## src/rtl/mem_arbiter.sv

```systemverilog
`default_nettype none
// ============================================================================
// Module      : mem_arbiter
// Description : Two-port (CPU / loader) round-robin arbiter in front of a
//               single-port synchronous RAM. Each access runs through
//               IDLE -> ACC -> DATA -> DONE. ACC lasts WAIT_STATES+1 cycles.
// Revision    : 1.0 - initial release
// ============================================================================
module mem_arbiter #(
  parameter int WAIT_STATES = 0
) (
  input  logic        clk,
  input  logic        reset,
  // CPU requester
  input  logic        c_req,
  input  logic        c_we,
  input  logic [15:0] c_addr,
  input  logic [15:0] c_wdata,
  output logic        c_ack,
  // Loader requester
  input  logic        l_req,
  input  logic        l_we,
  input  logic [15:0] l_addr,
  input  logic [15:0] l_wdata,
  output logic        l_ack,
  // Shared status
  output logic [15:0] rdata,
  output logic        busy,
  output logic        owner,
  // Memory port
  output logic        mem_en,
  output logic        mem_we,
  output logic [15:0] mem_addr,
  output logic [15:0] mem_wdata,
  input  logic [15:0] mem_rdata
);

  typedef enum logic [1:0] {
    IDLE = 2'd0,
    ACC  = 2'd1,
    DATA = 2'd2,
    DONE = 2'd3
  } state_t;

  // Counter value on the final ACC cycle.
  localparam logic [1:0] ACC_LAST = 2'(WAIT_STATES);

  state_t      state;
  logic [1:0]  acc_cnt;
  logic        last_grant;   // 0 = CPU, 1 = loader
  logic        lat_we;
  logic [15:0] lat_addr;
  logic [15:0] lat_wdata;

  logic        win;          // 0 = CPU, 1 = loader
  logic        win_we;
  logic [15:0] win_addr;
  logic [15:0] win_wdata;

  // Round-robin winner selection; on a tie the side not granted last wins.
  always_comb begin
    win = 1'b0;
    if (c_req && l_req) begin
      win = ~last_grant;
    end else if (l_req) begin
      win = 1'b1;
    end
    win_we    = win ? l_we    : c_we;
    win_addr  = win ? l_addr  : c_addr;
    win_wdata = win ? l_wdata : c_wdata;
  end

  // Latched request drives the memory port and holds outside ACC.
  assign mem_addr  = lat_addr;
  assign mem_wdata = lat_wdata;

  // Access sequencer; all strobes are registered and cleared asynchronously.
  always_ff @(posedge clk or negedge reset) begin
    if (!reset) begin
      state      <= IDLE;
      acc_cnt    <= 2'd0;
      last_grant <= 1'b1;
      owner      <= 1'b0;
      rdata      <= 16'h0000;
      lat_we     <= 1'b0;
      lat_addr   <= 16'h0000;
      lat_wdata  <= 16'h0000;
      mem_en     <= 1'b0;
      mem_we     <= 1'b0;
      busy       <= 1'b0;
      c_ack      <= 1'b0;
      l_ack      <= 1'b0;
    end else begin
      case (state)
        IDLE: begin
          if (c_req || l_req) begin
            owner      <= win;
            last_grant <= win;
            lat_we     <= win_we;
            lat_addr   <= win_addr;
            lat_wdata  <= win_wdata;
            acc_cnt    <= 2'd0;
            mem_en     <= 1'b1;
            mem_we     <= win_we;
            busy       <= 1'b1;
            state      <= ACC;
          end
        end
        ACC: begin
          if (acc_cnt == ACC_LAST) begin
            mem_en <= 1'b0;
            mem_we <= 1'b0;
            state  <= DATA;
          end else begin
            acc_cnt <= acc_cnt + 2'd1;
          end
        end
        DATA: begin
          // RAM data is valid here; writes leave rdata untouched.
          if (!lat_we) begin
            rdata <= mem_rdata;
          end
          c_ack <= ~owner;
          l_ack <= owner;
          state <= DONE;
        end
        DONE: begin
          c_ack <= 1'b0;
          l_ack <= 1'b0;
          busy  <= 1'b0;
          state <= IDLE;
        end
      endcase
    end
  end

endmodule
`default_nettype wire
```

## config.mk

```make
export PLATFORM = ihp-sg13g2
export DESIGN_NAME = mem_arbiter
export DESIGN_NICKNAME = d
export VERILOG_FILES = /design/src/rtl/mem_arbiter.sv
export SDC_FILE = /design/constraint.sdc
export NUM_CORES = 1
export LEC_CHECK = 0
export BUFFER_PORTS_ARGS = -buffer_cell sg13g2_buf_4
export CAP_MARGIN = 10
export CORE_ASPECT_RATIO = 1.4
export CORE_UTILIZATION = 44
export CTS_CLUSTER_SIZE = 6
export DETAILED_ROUTE_END_ITERATION = 8
export PLACE_DENSITY_LB_ADDON = 0.15
export SETUP_SLACK_MARGIN = 0.4
export SLEW_MARGIN = 15
export SYNTH_ARGS = -nofsm -noshare
export SYNTH_HDL_FRONTEND = slang
export SYNTH_SLANG_ARGS = --single-unit
```

## constraint.sdc

```tcl
create_clock -name clk -period 1 [get_ports clk]
set_input_delay 0.05 -clock clk [delete_from_list [all_inputs] [get_ports clk]]
set_output_delay 0.05 -clock clk [all_outputs]
set_load 0.02 [all_outputs]
```

# Word-level counts from Yosys, hierarchy flattened
# Index checks and enable logic that the tools add are counted.
[totals] reg_bits=60
[classes] addsub=1 n_eq_ne=6 mux=19 n_bitwise=3 n_reduce_logical=13
[op_table] operator="16-bit two-way mux" n=2
[op_table] operator="1-bit case mux with 2 select lines" n=5
[op_table] operator="2-bit two-way mux" n=4
[op_table] operator="2-bit case mux with 4 select lines" n=1
[op_table] operator="2-bit AND reduction" n=4
[op_table] operator="1-bit two-way mux" n=6
[op_table] operator="2-bit inequality test (second input constant)" n=3
[op_table] operator="3-bit AND reduction" n=2
[op_table] operator="2-bit nonzero test" n=3
[op_table] operator="2-bit equality test (second input constant)" n=2
[op_table] operator="2-bit logical NOT" n=2
[op_table] operator="2-bit case mux with 2 select lines" n=1
[op_table] operator="1-bit inverter" n=3
[op_table] operator="2-bit by 1-bit adder with 2-bit output (second input constant)" n=1
[op_table] operator="2-bit by 1-bit equality test with 1-bit output (second input constant)" n=1
[op_table] operator="1-bit logical AND" n=1
[op_table] operator="1-bit logical OR" n=1

# Logic depth before layout (Yosys ltp)
# Gate-level depths: netlist (run 1).
[depth] depth_word=5 ltp_mapped=6 mapped_depth_nobuf=3

# Worst setup path after synthesis (run 1)
# Ideal clock, no wire load.
[synth_path] kind="register -> register" startpoint="register state[0]" endpoint="register rdata[0]" arrival_ps=788 required_time_ps=878 slack_ps=90 stages_incl_launch_ff=5 path_buffers=1 period_less_slack_ps=910 path_cell_list="dfrbpq_1 -> nand2b_2 -> nor2_2 -> buf_8 -> mux2_1"
[synth_via] elab_chain_cells=2
[synth_lines] item="start, declared" line_no="48" text="state_t state;"
[synth_lines] item="start signal, assigned" line_no="80" text="state <= IDLE;"
[synth_lines] item="start signal, assigned" line_no="106" text="state <= ACC;"
[synth_lines] item="start signal, assigned" line_no="113" text="state <= DATA;"
[synth_lines] item="2-bit equality test" line_no="94" text="case (state)"
[synth_lines] item="2-bit AND reduction (no line)"
[synth_lines] item="end signal, assigned" line_no="121" text="rdata <= mem_rdata;"
[synth_lines] item="end, declared" line_no="27" text="output logic [15:0] rdata,"
# Every way passes these cells.
# A chain may end at the register's enable or synchronous reset.

# Worst setup path after layout (run 1)
[layout_path] startpoint="register state[0]" endpoint="register lat_wdata[11] (netlist: mem_wdata[11])"
[layout_via] elab_chain_cells=2
[layout_lines] item="2-bit logical NOT" line_no="94"
[layout_lines] item="2-bit AND reduction (no line)"
[layout_lines] item="end signal, assigned" line_no="101" text="lat_wdata <= win_wdata;"
[layout_lines] item="end, declared" line_no="53" text="logic [15:0] lat_wdata;"
# Every way passes these cells.

==> summary.txt, run 1 <==
Timing
  – Hold Vio Cnt, Final: 0
  – Final Critical Period: about 1100 ps
  – Slew headroom: about nine tenths
  – Worst-Margin Slew: 265 ps
  – FMAX: 933 MHz
  – RSZ-0062 raised after global routing: yes
  – Setup-failing EPs final: 6
  – Post-Route Skew: approximately 5.7 ps
  – Final critical-path share of the clock period: 107%
  – Hold slack final: 88.9 ps
  – Fin worst setup slack: -71.9 ps
  – Max-fanout violation count: 1
  – Max Slew Vio Count: 0

Critical path
  – Crit Path Class: flop to flop
  – Critical path's largest stage delay: ~220 ps
  – Register-to-Register Path Depth: 6
  – Arr. time, crit path: between 1000 and 1500 ps
  – RR Startpoint: state[0]
  – Terminus of the critical flop-to-flop path: mem_wdata[11]
  – Critical Path Source Type: flop
  – Worst-path cell chain: nor2_2 > buf_8 > buf_16 > buf_1 > nand4_1 > nand3_1
  – Crit. Startpoint: state[0]
  – Worst EP required: ~1200 ps
  – Worst Path Max Fanout: 7
  – Slowest stage cell, crit path: dfrbpq_2
  – R2R Setup Slk: -70 ps
  – CP delay by family, top: simple AND/OR/NAND/NOR gates
  – WP buf/inv: 3
  – CP Capture Type: flop

Synth
  – Sequential-to-total area share from yosys stat: 56.2%
  – Netlist cell types: 24
  – Yosys reg bits: 60
  – Mapped Cells: roughly 280
  – Synth warn: 1
  – Cell area after synthesis: 5230 um2
  – Syn_nets: 367
  – Syn avg cell area: ~19 um2

Final layout
  – Share of cells above drive strength 1: between 40% and 50%
  – Fillcell total: 127
  – FF/Latch Area: ~3000 um2
  – Nets@finish: between 700 and 800
  – Area of the multi-input gates: 1980 um2
  – P&R area growth vs syn: 112%
  – ANT cells: 0

Floorplan
  – Height of the die: roughly 160 um
  – Full die area: 20800 um2
  – Tapcell count: 0
  – Total core area: ~11000 um2
  – Rows: 33
  – Initial Util: 45.7%
  – Io pins: 140
  – DIE WIDTH: 127 um

Job
  – Max-Cap Viols: 0

Clock network
  – CTS root buf: buf_4
  – CTS Buffer Depth: 2
  – Htree depth: 4
  – Clock-pin slew on the worst setup and hold paths: ~30 ps
  – Number of CTS-inserted buffers: 17
  – Clock sink count: 60
  – CTS tree: done
  – Later-pin clock latency in the skew report: 330 ps

Global routing
  – Gr ovfl total: 0
  – Initial antenna violation count: 0
  – Gr usage total: between 10 and 15%
  – Vias in the first global route: between 3000 and 4000
  – Largest net degree at the start of global routing: 17
  – First-pass GRT wire length: about 31 mm

Outcome
  – Outcome: finished with violations
  – Failing checks: max-fanout violations, negative setup slack

Detailed routing
  – Drt total wl: roughly 26 mm
  – Residual DRC: 0
  – Remaining antenna violation count after routing: 0
  – Vias per cell: 7.10
  – Drt initial violations: 610
  – Total number of vias: ~4600
  – Avg WL per Cell: just over 40 um
  – Router iterations before antenna repair: 5

Place
  – Port Buffers: between 100 and 150
  – Placer congestion estimate: ~0.56
  – HPWL Detailed: 11.0 mm

Pwr
  – Pwr Density: between 1000 and 1500 nW/um2
  – Sequential Power Share: a little under two fifths
  – Leakage: approximately 0.21 uW
  – Int Pwr: around 11000 uW
  – Gate power share: between 40% and 50%
  – Sw frac: about 31%
  – Max VDD drop: around 17 mV
  – Clock power frac: between 10 and 15%
  – Switching power: between 4000 and 5000 uW
  – Power, Total: between 15000 and 20000 uW

Worst hold path
  – Hold Path Class: primary input to async pin
[placed cells by master, fill, tap and decap left out, types with 3 or more instances in the layout]
cell / count
nand3_1: 34
buf_2: 19
inv_1: 9
nor2_2: 3
o21ai_1: 40
dfrbpq_2: 57
dfrbpq_1: 3
nand4_1: 64
buf_4: 92
nand2_1: 3
buf_16: 7
dlygate4sd3_1: 83
mux2_1: 10
a22oi_1: 4
buf_8: 86
mux2_2: 6
buf_1: 112
nand2b_1: 7
[synth_stat cells (all sizes together)]
library cell	n	share of area [%]
nor2b	2	0.35
nand2b	9	1.7
dfrbpq	60	56
and2	1	0.17
a221oi	1	0.28
inv	5	0.52
nand2	4	0.62
a22oi	4	0.83
or2	3	0.56
mux2	16	5.8
nor2	5	0.83
buf	31	5.5
nand4	64	13
nand3	34	5.9
a21o	2	0.49
o21ai	40	6.9
[cell families after synthesis]
family / share of synthesized area (%)
DFF: 56.2
buffers and inverters: 6.04
muxes: 5.76
AOI/OAI and AO/OA: 8.54
and+or+nand+nor: 23.4
[area by class of cell]
type,count,share of cell area [%]
repair buffers,371,50.0
flip-flops and latches,60,27.4
multi-input cells,185,17.9
clock buffers,28,4.25
inverters,5,0.245
clock inverters,4,0.196
[flip-flops by register name, indices dropped and copies added (netlist names)]
signal,flops
acc_cnt,2
busy,1
c_ack,1
l_ack,1
last_grant,1
lat_we,1
mem_addr,16
mem_en,1
mem_wdata,16
mem_we,1
owner,1
rdata,16
state,2
[metal layers]
metal | global-route usage [%] | part of all wire [%] | vias to the layer above | routed length [um]
Metal1 | - | - | 1845 | -
Metal2 | 41.7 | 49 | 2238 | 12900
Metal3 | 16.0 | 33 | 543 | 8630
Metal4 | 2.45 | 18 | 10 | 4860
Metal5 | 0 | 0.12 | - | 32
[repair_timing]
item,4_1_cts,5_1_grt
hold buffers,83,0
cloned,0,0
endpoints found under the setup margin,112,114
resized for setup,150,23
pin swaps,37,31
setup buffers,51,35
hold endpoints to repair,52,0
[how the worst max path moves through the flow]
stage	to	cells after the start
global route	mem_wdata[11]	6
CTS	rdata[2]	5
floorplan	rdata[0]	4
finish	mem_wdata[11]	6
detailed placement	mem_addr[1]	4
global placement	mem_wdata[15]	5
[worst reg2reg max path, stage by stage (launching register included)]
cell	delay, ps
dfrbpq_2	220
nor2_2	140
buf_8	140
buf_16	90
buf_1	80
nand4_1	160
nand3_1	110
[through the flow]
stage	utilization [%]	setup WS (ps)	instances	instance area (um2)	TNS [ps]
after floorplan	-	107	281	5460	0
after global placement	65.7	92.0	451	7510	0
after detailed placement	65.7	43.6	452	7520	0
after CTS	93.0	128	618	10600	0
after global routing	97.0	-112	653	11100	-1070
final	97.0	-71.9	653	11100	-249
[power groups by stage]
stage	Combinational [uW]	Sequential, uW	Clock (uW)
CTS	6130	5600	2110
finish	7440	5770	2230
global placement	3980	5300	0
global route	7780	5830	2320
detailed placement	4050	5330	0
floorplan	1920	5790	0
(Power assumes the default switching activity.)
==> run 2: changes to the inputs <==
--- a/config.mk
+++ b/config.mk
@@ -8,7 +8,7 @@
 export BUFFER_PORTS_ARGS = -buffer_cell sg13g2_buf_4
 export CAP_MARGIN = 10
 export CORE_ASPECT_RATIO = 1.4
-export CORE_UTILIZATION = 44
+export CORE_UTILIZATION = 49
 export CTS_CLUSTER_SIZE = 6
 export DETAILED_ROUTE_END_ITERATION = 8
 export PLACE_DENSITY_LB_ADDON = 0.15
==> run 2 against run 1 <==
Against the previous run: the flow now stops in clock tree synthesis (4_1_cts); area after synthesis unchanged; synthesized cell count unchanged.
==> summary.txt, run 2 <==
Synth
  – Syn_nets: 367 (unchanged)
  – Netlist cell types: 24 (unchanged)
  – Synth Flop Type: dfrbpq_1
  – Leading area contributor after synthesis: dfrbpq_1
  – Xor and xnor area share after synthesis: 0% (unchanged)
  – Top cells by area, synth: dfrbpq_1 (56%), nand4_1 (13%), o21ai_1 (6.9%), nand3_1 (5.9%), mux2_1 (3.5%)
  – Synth warn: 1 (unchanged)
  – Most numerous cell in the Yosys netlist: nand4_1
  – Syn avg cell area: 18.6 um2 (unchanged)
  – Post-synth top area share: 56.2% (unchanged)
  – Yosys reg bits: 60 (unchanged)
  – Compound-Gate Fraction of Synth Area: 8.54% (unchanged)
  – Post-synthesis mux area share: 5.76% (unchanged)
  – Sequential-to-total area share from yosys stat: 56.2% (unchanged)
  – Commonest cells post-synth: nand4_1 (64), dfrbpq_1 (60), o21ai_1 (40)
  – Mapped Cells: 281 (unchanged)
  – Largest family of logic cells by synthesized area: simple AND/OR/NAND/NOR gates
  – Cell area after synthesis: 5230 um2 (unchanged)
  – Simple-Gate Fraction of Synth Area: 23.4% (unchanged)

Outcome
  – Outcome: aborted with a tool error
  – Tool error: [ERROR DPL-0038] Utilization greater than 100%, impossible to legalize
  – Exit stage: clock tree synthesis (4_1_cts)

Clock network
  – Htree depth: 4 (unchanged)
  – Number of CTS-inserted buffers: 17 (unchanged)
  – Clock sink count: 60 (unchanged)
  – Post_cts resized: 155 (+3.3%)
  – CTS Buffer Depth: 2 (unchanged)
  – Number of setup buffers added after CTS: 63 (+24%)
  – Number of hold buffers added after CTS: 83 (unchanged)
  – CTS root buf: buf_4

Place
  – HPWL Detailed: 10.8 mm (-2.3%)
  – Placer congestion estimate: 0.561 (+0.59%)
  – Port Buffers: 139 (unchanged)

Floorplan
  – DIE WIDTH: 122 um (-3.8%)
  – Io pins: 140 (unchanged)
  – Rows: 31 (-6.1%)
  – Height of the die: 157 um (-4.1%)
  – Initial Util: 51.3% (+5.6 points)
==> run 2: cell families after synthesis <==
kind of cell | after synthesis
AO/OA/AOI/OAI | 47
flip-flops | 60
AND/OR/NAND/NOR | 122
buffers and inverters | 36
multiplexers | 16
==> run 2: per-stage QoR <==
stage	instance area [um2]	setup WS (ps)	utilization, %	std cells	hold WS (ps)
floorplan	5460	107	-	281	147
global placement	7510	97.7	73.8	450	244
detailed placement	7520	10.2	73.8	451	245
==> run 3: changes to the inputs <==
--- a/config.mk
+++ b/config.mk
@@ -7,12 +7,9 @@
 export LEC_CHECK = 0
 export BUFFER_PORTS_ARGS = -buffer_cell sg13g2_buf_4
 export CAP_MARGIN = 10
-export CORE_ASPECT_RATIO = 1.4
-export CORE_UTILIZATION = 49
-export CTS_CLUSTER_SIZE = 6
+export CORE_UTILIZATION = 36
 export DETAILED_ROUTE_END_ITERATION = 8
 export PLACE_DENSITY_LB_ADDON = 0.15
-export SETUP_SLACK_MARGIN = 0.4
 export SLEW_MARGIN = 15
 export SYNTH_ARGS = -nofsm -noshare
 export SYNTH_HDL_FRONTEND = slang
==> run 3 against run 2 <==
Against the previous run: the flow now finishes, with violations (max-fanout violations).
==> summary.txt, run 3 (same netlist as run 1, synthesis figures left out) <==
Outcome
  – Outcome: finished with violations
  – Failing checks: max-fanout violations

Job
  – Max-Cap Viols: 0

Timing
  – Worst-Margin Slew: around 210 ps
  – Max Slew Vio Count: 0
  – Setup-failing EPs final: 0
  – Hold slack final: between 70 and 80 ps
  – RSZ-0062 raised after global routing: no
  – Hold Vio Cnt, Final: 0
  – FMAX: approximately 1100 MHz
  – Final critical-path share of the clock period: between 90 and 100%
  – Post-Route Skew: roughly 3.5 ps
  – Final Critical Period: ~940 ps
  – Slew headroom: ~92%
  – Setup TNS: 0 ps
  – Max-fanout violation count: 1

Floorplan
  – Height of the die: 156 um (-1.1%)
  – Full die area: 24200 um2
  – Total core area: between 10000 and 15000 um2
  – DIE WIDTH: 156 um (+27%)
  – Rows: 31 (unchanged)
  – Initial Util: 37.2% (-14 points)
  – Io pins: 140 (unchanged)
  – Tapcell count: 0

Critical path
  – Crit Path Class: flop to flop
  – Crit. Startpoint: state[0]
  – CP Capture Type: flop
  – Critical path's largest stage delay: about 210 ps
  – Slowest stage cell, crit path: dfrbpq_2
  – RR Startpoint: state[0]
  – Arr. time, crit path: ~1200 ps
  – Worst Path Max Fanout: 8
  – CP delay by family, top: simple AND/OR/NAND/NOR gates
  – Worst EP required: 1210 ps
  – Critical Path Source Type: flop
  – WP buf/inv: 1
  – Worst-path cell chain: nand2b_2 > nor2_2 > buf_2 > mux2_1

Worst hold path
  – Hold Path Class: primary input to flop
  – Hold Crit Start: c_req

Pwr
  – Leakage: just under 0.4 uW
  – Sequential Power Share: 46.5%
  – Sw frac: between 20% and 30%
  – Clock power frac: ~16%
  – Gate power share: 37.1%
  – Max VDD drop: between 40 and 50 mV
  – Int Pwr: around 8300 uW
  – Switching power: about 3200 uW
  – Pwr Density: between 1000 and 1500 nW/um2

Detailed routing
  – Drt initial violations: about 230
  – Vias per cell: ~5.7
  – Residual DRC: 0
  – Avg WL per Cell: 26.8 um
  – Drt total wl: roughly 15 mm
  – Remaining antenna violation count after routing: 0
  – Router iterations before antenna repair: 4
  – Total number of vias: approximately 3200

Place
  – Post-DP Area: 7590 um2 (+1.0%)
  – Placer congestion estimate: 0.544 (-3.2%)
  – Port Buffers: 139 (unchanged)
  – HPWL Detailed: 11.3 mm (+5.5%)

Global routing
  – Initial antenna violation count: 0
  – Vias in the first global route: about 3400
  – Largest net degree at the start of global routing: 17
  – Gr usage total: 8.62%
  – First-pass GRT wire length: 23.2 mm
  – Gr ovfl total: 0

Clock network
  – CTS root buf: buf_4
  – CTS tree: done
  – Htree depth: 4 (unchanged)
  – Clock sink count: 60 (unchanged)
  – Number of CTS-inserted buffers: 17 (unchanged)
  – Clock-pin slew on the worst setup and hold paths: 30 ps
  – Later-pin clock latency in the skew report: between 300 and 400 ps
  – CTS Buffer Depth: 2 (unchanged)

Final layout
  – Most frequent cells in the layout: buf_4 (144), dlygate4sd3_1 (83), nand4_1 (64)
  – P&R area growth vs syn: 79.3%
  – Share of cells above drive strength 1: 35.3%
  – Nets@finish: 640
  – ANT cells: 0
  – Layout Utilization: about 67%
  – Most common cell after layout, fill and taps aside: buf_4
  – Final Cell Area: 9370 um2
  – Fillcell total: 650
## run 3: area by class of cell
class	instances	area (um2)	share of cell area, %
Timing Repair Buffer	285	4020	42.9
Sequential cell	60	2940	31.4
Multi-Input combinational cell	185	1970	21.0
Clock buffer	17	392	4.18
Inverter	5	27.2	0.290
Clock inverter	4	21.8	0.232
## run 3: tightest hold or removal path, delay by kind of cell
kind                   cells  cell delay (ps)
AO/OA/AOI/OAI              1               40
buffers and inverters      2              210
AND/OR/NAND/NOR            1               70
## run 3: per-stage QoR
stage / setup slack [ps] / cells / total power (uW)
after floorplan: 89.5 / 281 / 7260
after global placement: 73.8 / 452 / 9370
after detailed placement: 27.5 / 452 / 9430
after CTS: 21.4 / 556 / 11500
after global routing: 10.1 / 556 / 12100
final: 61.6 / 556 / 11500
## run 3: repair_timing
action	CTS	global route
hold endpoints to repair	55	0
setup buffers	0	0
hold buffers	83	0
endpoints found under the setup margin	0	39
resized for setup	0	4
## run 3: path summary, 6_finish.rpt
kind	endpoint	slack [ps]	cells after the start
min in group asynchronous	mem_wdata[13]	310	2
worst max register to register	rdata[14]	60	4
worst min register to register	c_ack	290	2
worst max-delay path	rdata[14]	60	4
worst min-delay path	last_grant	80	4
max in group asynchronous	mem_wdata[0]	330	4
## run 3: layer usage
layer,up-vias,routed length (um),global-route usage (%)
Metal1,1661,-,-
Metal2,1427,8300,22.4
Metal3,101,6000,12.7
Metal4,0,633,0.605
Metal5,-,0,0
## run 3: power groups by stage
stage                     logic [uW]  clock network, uW  registers [uW]
final                           4270               1880            5340
after global routing            4630               2030            5440
after CTS                       4280               1910            5340
after detailed placement        4060                  0            5370
after global placement          4020                  0            5340
after floorplan                 1480                  0            5780
==> run 4: changes to the inputs <==
--- a/config.mk
+++ b/config.mk
@@ -5,10 +5,10 @@
 export SDC_FILE = /design/constraint.sdc
 export NUM_CORES = 1
 export LEC_CHECK = 0
-export BUFFER_PORTS_ARGS = -buffer_cell sg13g2_buf_4
 export CAP_MARGIN = 10
 export CORE_UTILIZATION = 36
 export DETAILED_ROUTE_END_ITERATION = 8
+export DONT_BUFFER_PORTS = 1
 export PLACE_DENSITY_LB_ADDON = 0.15
 export SLEW_MARGIN = 15
 export SYNTH_ARGS = -nofsm -noshare
==> run 4 against run 3 <==
Against the previous run: the run ends with negative hold slack, max-fanout violations unresolved; critical path type unchanged; largest power group unchanged; non-clock buffer count down 144; register-to-register slack about the same; critical path depth up 1.
==> summary.txt, run 4 (same netlist as run 1, synthesis figures left out) <==
Global routing
  – Vias in the first global route: 2804 (-17%)
  – Gr ovfl total: 0 (unchanged)
  – Gr usage total: 7.85% (-0.77 points)
  – First-pass GRT wire length: 20.8 mm (-10%)
  – Initial antenna violation count: 0 (unchanged)
  – Largest net degree at the start of global routing: 61 (+44)

Final layout
  – Most common cell after layout, fill and taps aside: dlygate4sd3_1
  – Layout Utilization: 52.3% (-14 points)
  – Post-Layout Cell Count: 412 (-26%)
  – Nets@finish: 496 (-23%)
  – Share of cells above drive strength 1: 14.6% (-21 points)
  – ANT cells: 0 (unchanged)
  – Fillcell total: 746 (+15%)
  – Most frequent cells in the layout: dlygate4sd3_1 (87), nand4_1 (64), dfrbpq_1 (59)
  – P&R area growth vs syn: 40.7%

Timing
  – Max Slew Vio Count: 0 (unchanged)
  – Hold slack final: -180 ps (-258 ps)
  – Hold Vio Cnt, Final: 93 (+93)
  – RSZ-0062 raised after global routing: no
  – Max-fanout violation count: 1 (unchanged)
  – FMAX: 1070 MHz (+0.55%)
  – Worst-Margin Slew: 187 ps (-22.1 ps)
  – Final critical-path share of the clock period: 93.3% (-0.52 points)
  – Post-Route Skew: 7.84 ps (+4.33 ps)
  – Setup-failing EPs final: 0 (unchanged)
  – Setup TNS: 0 ps (unchanged)
  – Final Critical Period: 933 ps (-5.15 ps)
  – Slew headroom: 92.5% (+0.88 points)

Critical path
  – Worst EP required: 1200 ps (about the same)
  – Critical Path Source Type: flop
  – CP Capture Type: flop
  – Crit Path Class: flop to flop
  – Worst Path Max Fanout: 8 (unchanged)
  – Arr. time, crit path: 1130 ps (-20 ps)
  – Register-to-Register Path Depth: 5 (+1)

Detailed routing
  – Drt total wl: 14.2 mm (-4.8%)
  – Total number of vias: 2784 (-13%)
  – Drt initial violations: 190 (-16%)
  – Avg WL per Cell: 34.5 um (+29%)
  – Wl on Metal2: 7.88 mm (-5.0%)
  – Vias per cell: 6.76 (+18%)
  – Remaining antenna violation count after routing: 0 (unchanged)
  – Router iterations before antenna repair: 4 (unchanged)
  – Metal3 Wirelength: 5.98 mm (-0.27%)
  – Residual DRC: 0 (unchanged)
  – Metal4 wire len: 349 um (-45%)

Floorplan
  – Initial Util: 37.2% (unchanged)
  – Io pins: 140 (unchanged)
  – Full die area: 24200 um2 (unchanged)
  – Tapcell count: 0 (unchanged)
  – Total core area: 14100 um2 (unchanged)
  – Height of the die: 156 um (unchanged)
  – DIE WIDTH: 156 um (unchanged)
  – Rows: 31 (unchanged)

Clock network
  – Number of hold buffers added after CTS: 87 (+4.8%)
  – Htree depth: 4 (unchanged)
  – CTS Buffer Depth: 2 (unchanged)
  – CTS tree: done
  – Clock-pin slew on the worst setup and hold paths: 30 ps (about the same)
  – CTS root buf: buf_4
  – Later-pin clock latency in the skew report: 330 ps (about the same)
  – Number of CTS-inserted buffers: 17 (unchanged)
  – Clock sink count: 60 (unchanged)

Outcome
  – Failing checks: negative hold slack, max-fanout violations
  – Outcome: finished with violations

Place
  – HPWL Detailed: 9.39 mm (-17%)
  – Placer congestion estimate: 0.548 (+0.74%)
  – Placed cell count: 296 (-35%)
  – Port Buffers: 0 (-100%)

Job
  – Max-Cap Viols: 0 (unchanged)

Worst hold path
  – Hold Path Class: primary input to async pin

Pwr
  – Leakage: 0.490 uW (+24%)
  – Power, Total: 10300 uW (-10%)
  – Max VDD drop: 27.4 mV (-44%)
  – Pwr Density: 1400 nW/um2 (+14%)
## run 4: layout make-up
| class | instances | area, um2 | area share [%] |
|---|---|---|---|
| multi-input cells | 185 | 1970 | 26.8 |
| clock buffers | 17 | 392 | 5.33 |
| flip-flops and latches | 60 | 2940 | 40.0 |
| repair buffers | 141 | 2000 | 27.2 |
| inverters | 5 | 27.2 | 0.370 |
| clock inverters | 4 | 21.8 | 0.296 |
## run 4: timing repair
item	CTS	global route
setup buffers	0	2
setup endpoints to repair	0	29
gates resized for setup	0	9
hold endpoints to repair	112	93
## run 4: per-layer routing
layer / global-route usage [%] / share of wire (%)
Metal5: 0 / 0
Metal4: 0.246 / 2.5
Metal3: 11.7 / 42
Metal2: 20.5 / 55
## run 4: path summary, 6_finish.rpt
path / from / endpoint / slack [ps]
max: state[1] / mem_addr[8] / 70
min: reset / mem_addr[3] / -180
max reg2reg: state[1] / mem_addr[8] / 70
min reg2reg: acc_cnt[0] / acc_cnt[0] / 320
max in group asynchronous: reset / mem_addr[9] / 1110
min in group clk: c_req / last_grant / -170
## run 4: critical path, cell delays in order, from the launching register on
cell	delay, ps
dfrbpq_2	220
or2_2	190
buf_8	110
buf_4	90
o21ai_1	110
nand3_1	80
## run 4: power breakdown
group / switching, uW / internal (uW)
clock network: 697 / 1210
registers: 1130 / 4860
logic: 1140 / 1280
## run 4: through the flow
step | hold slack, ps | worst slack, ps | area [um2]
global route | -198 | 0.499 | 7360
finish | -180 | 66.7 | 7360
detailed placement | 178 | 37.7 | 5450
floorplan | 147 | 89.5 | 5230
CTS | -177 | 0.635 | 7280
global placement | 170 | 55.4 | 5450
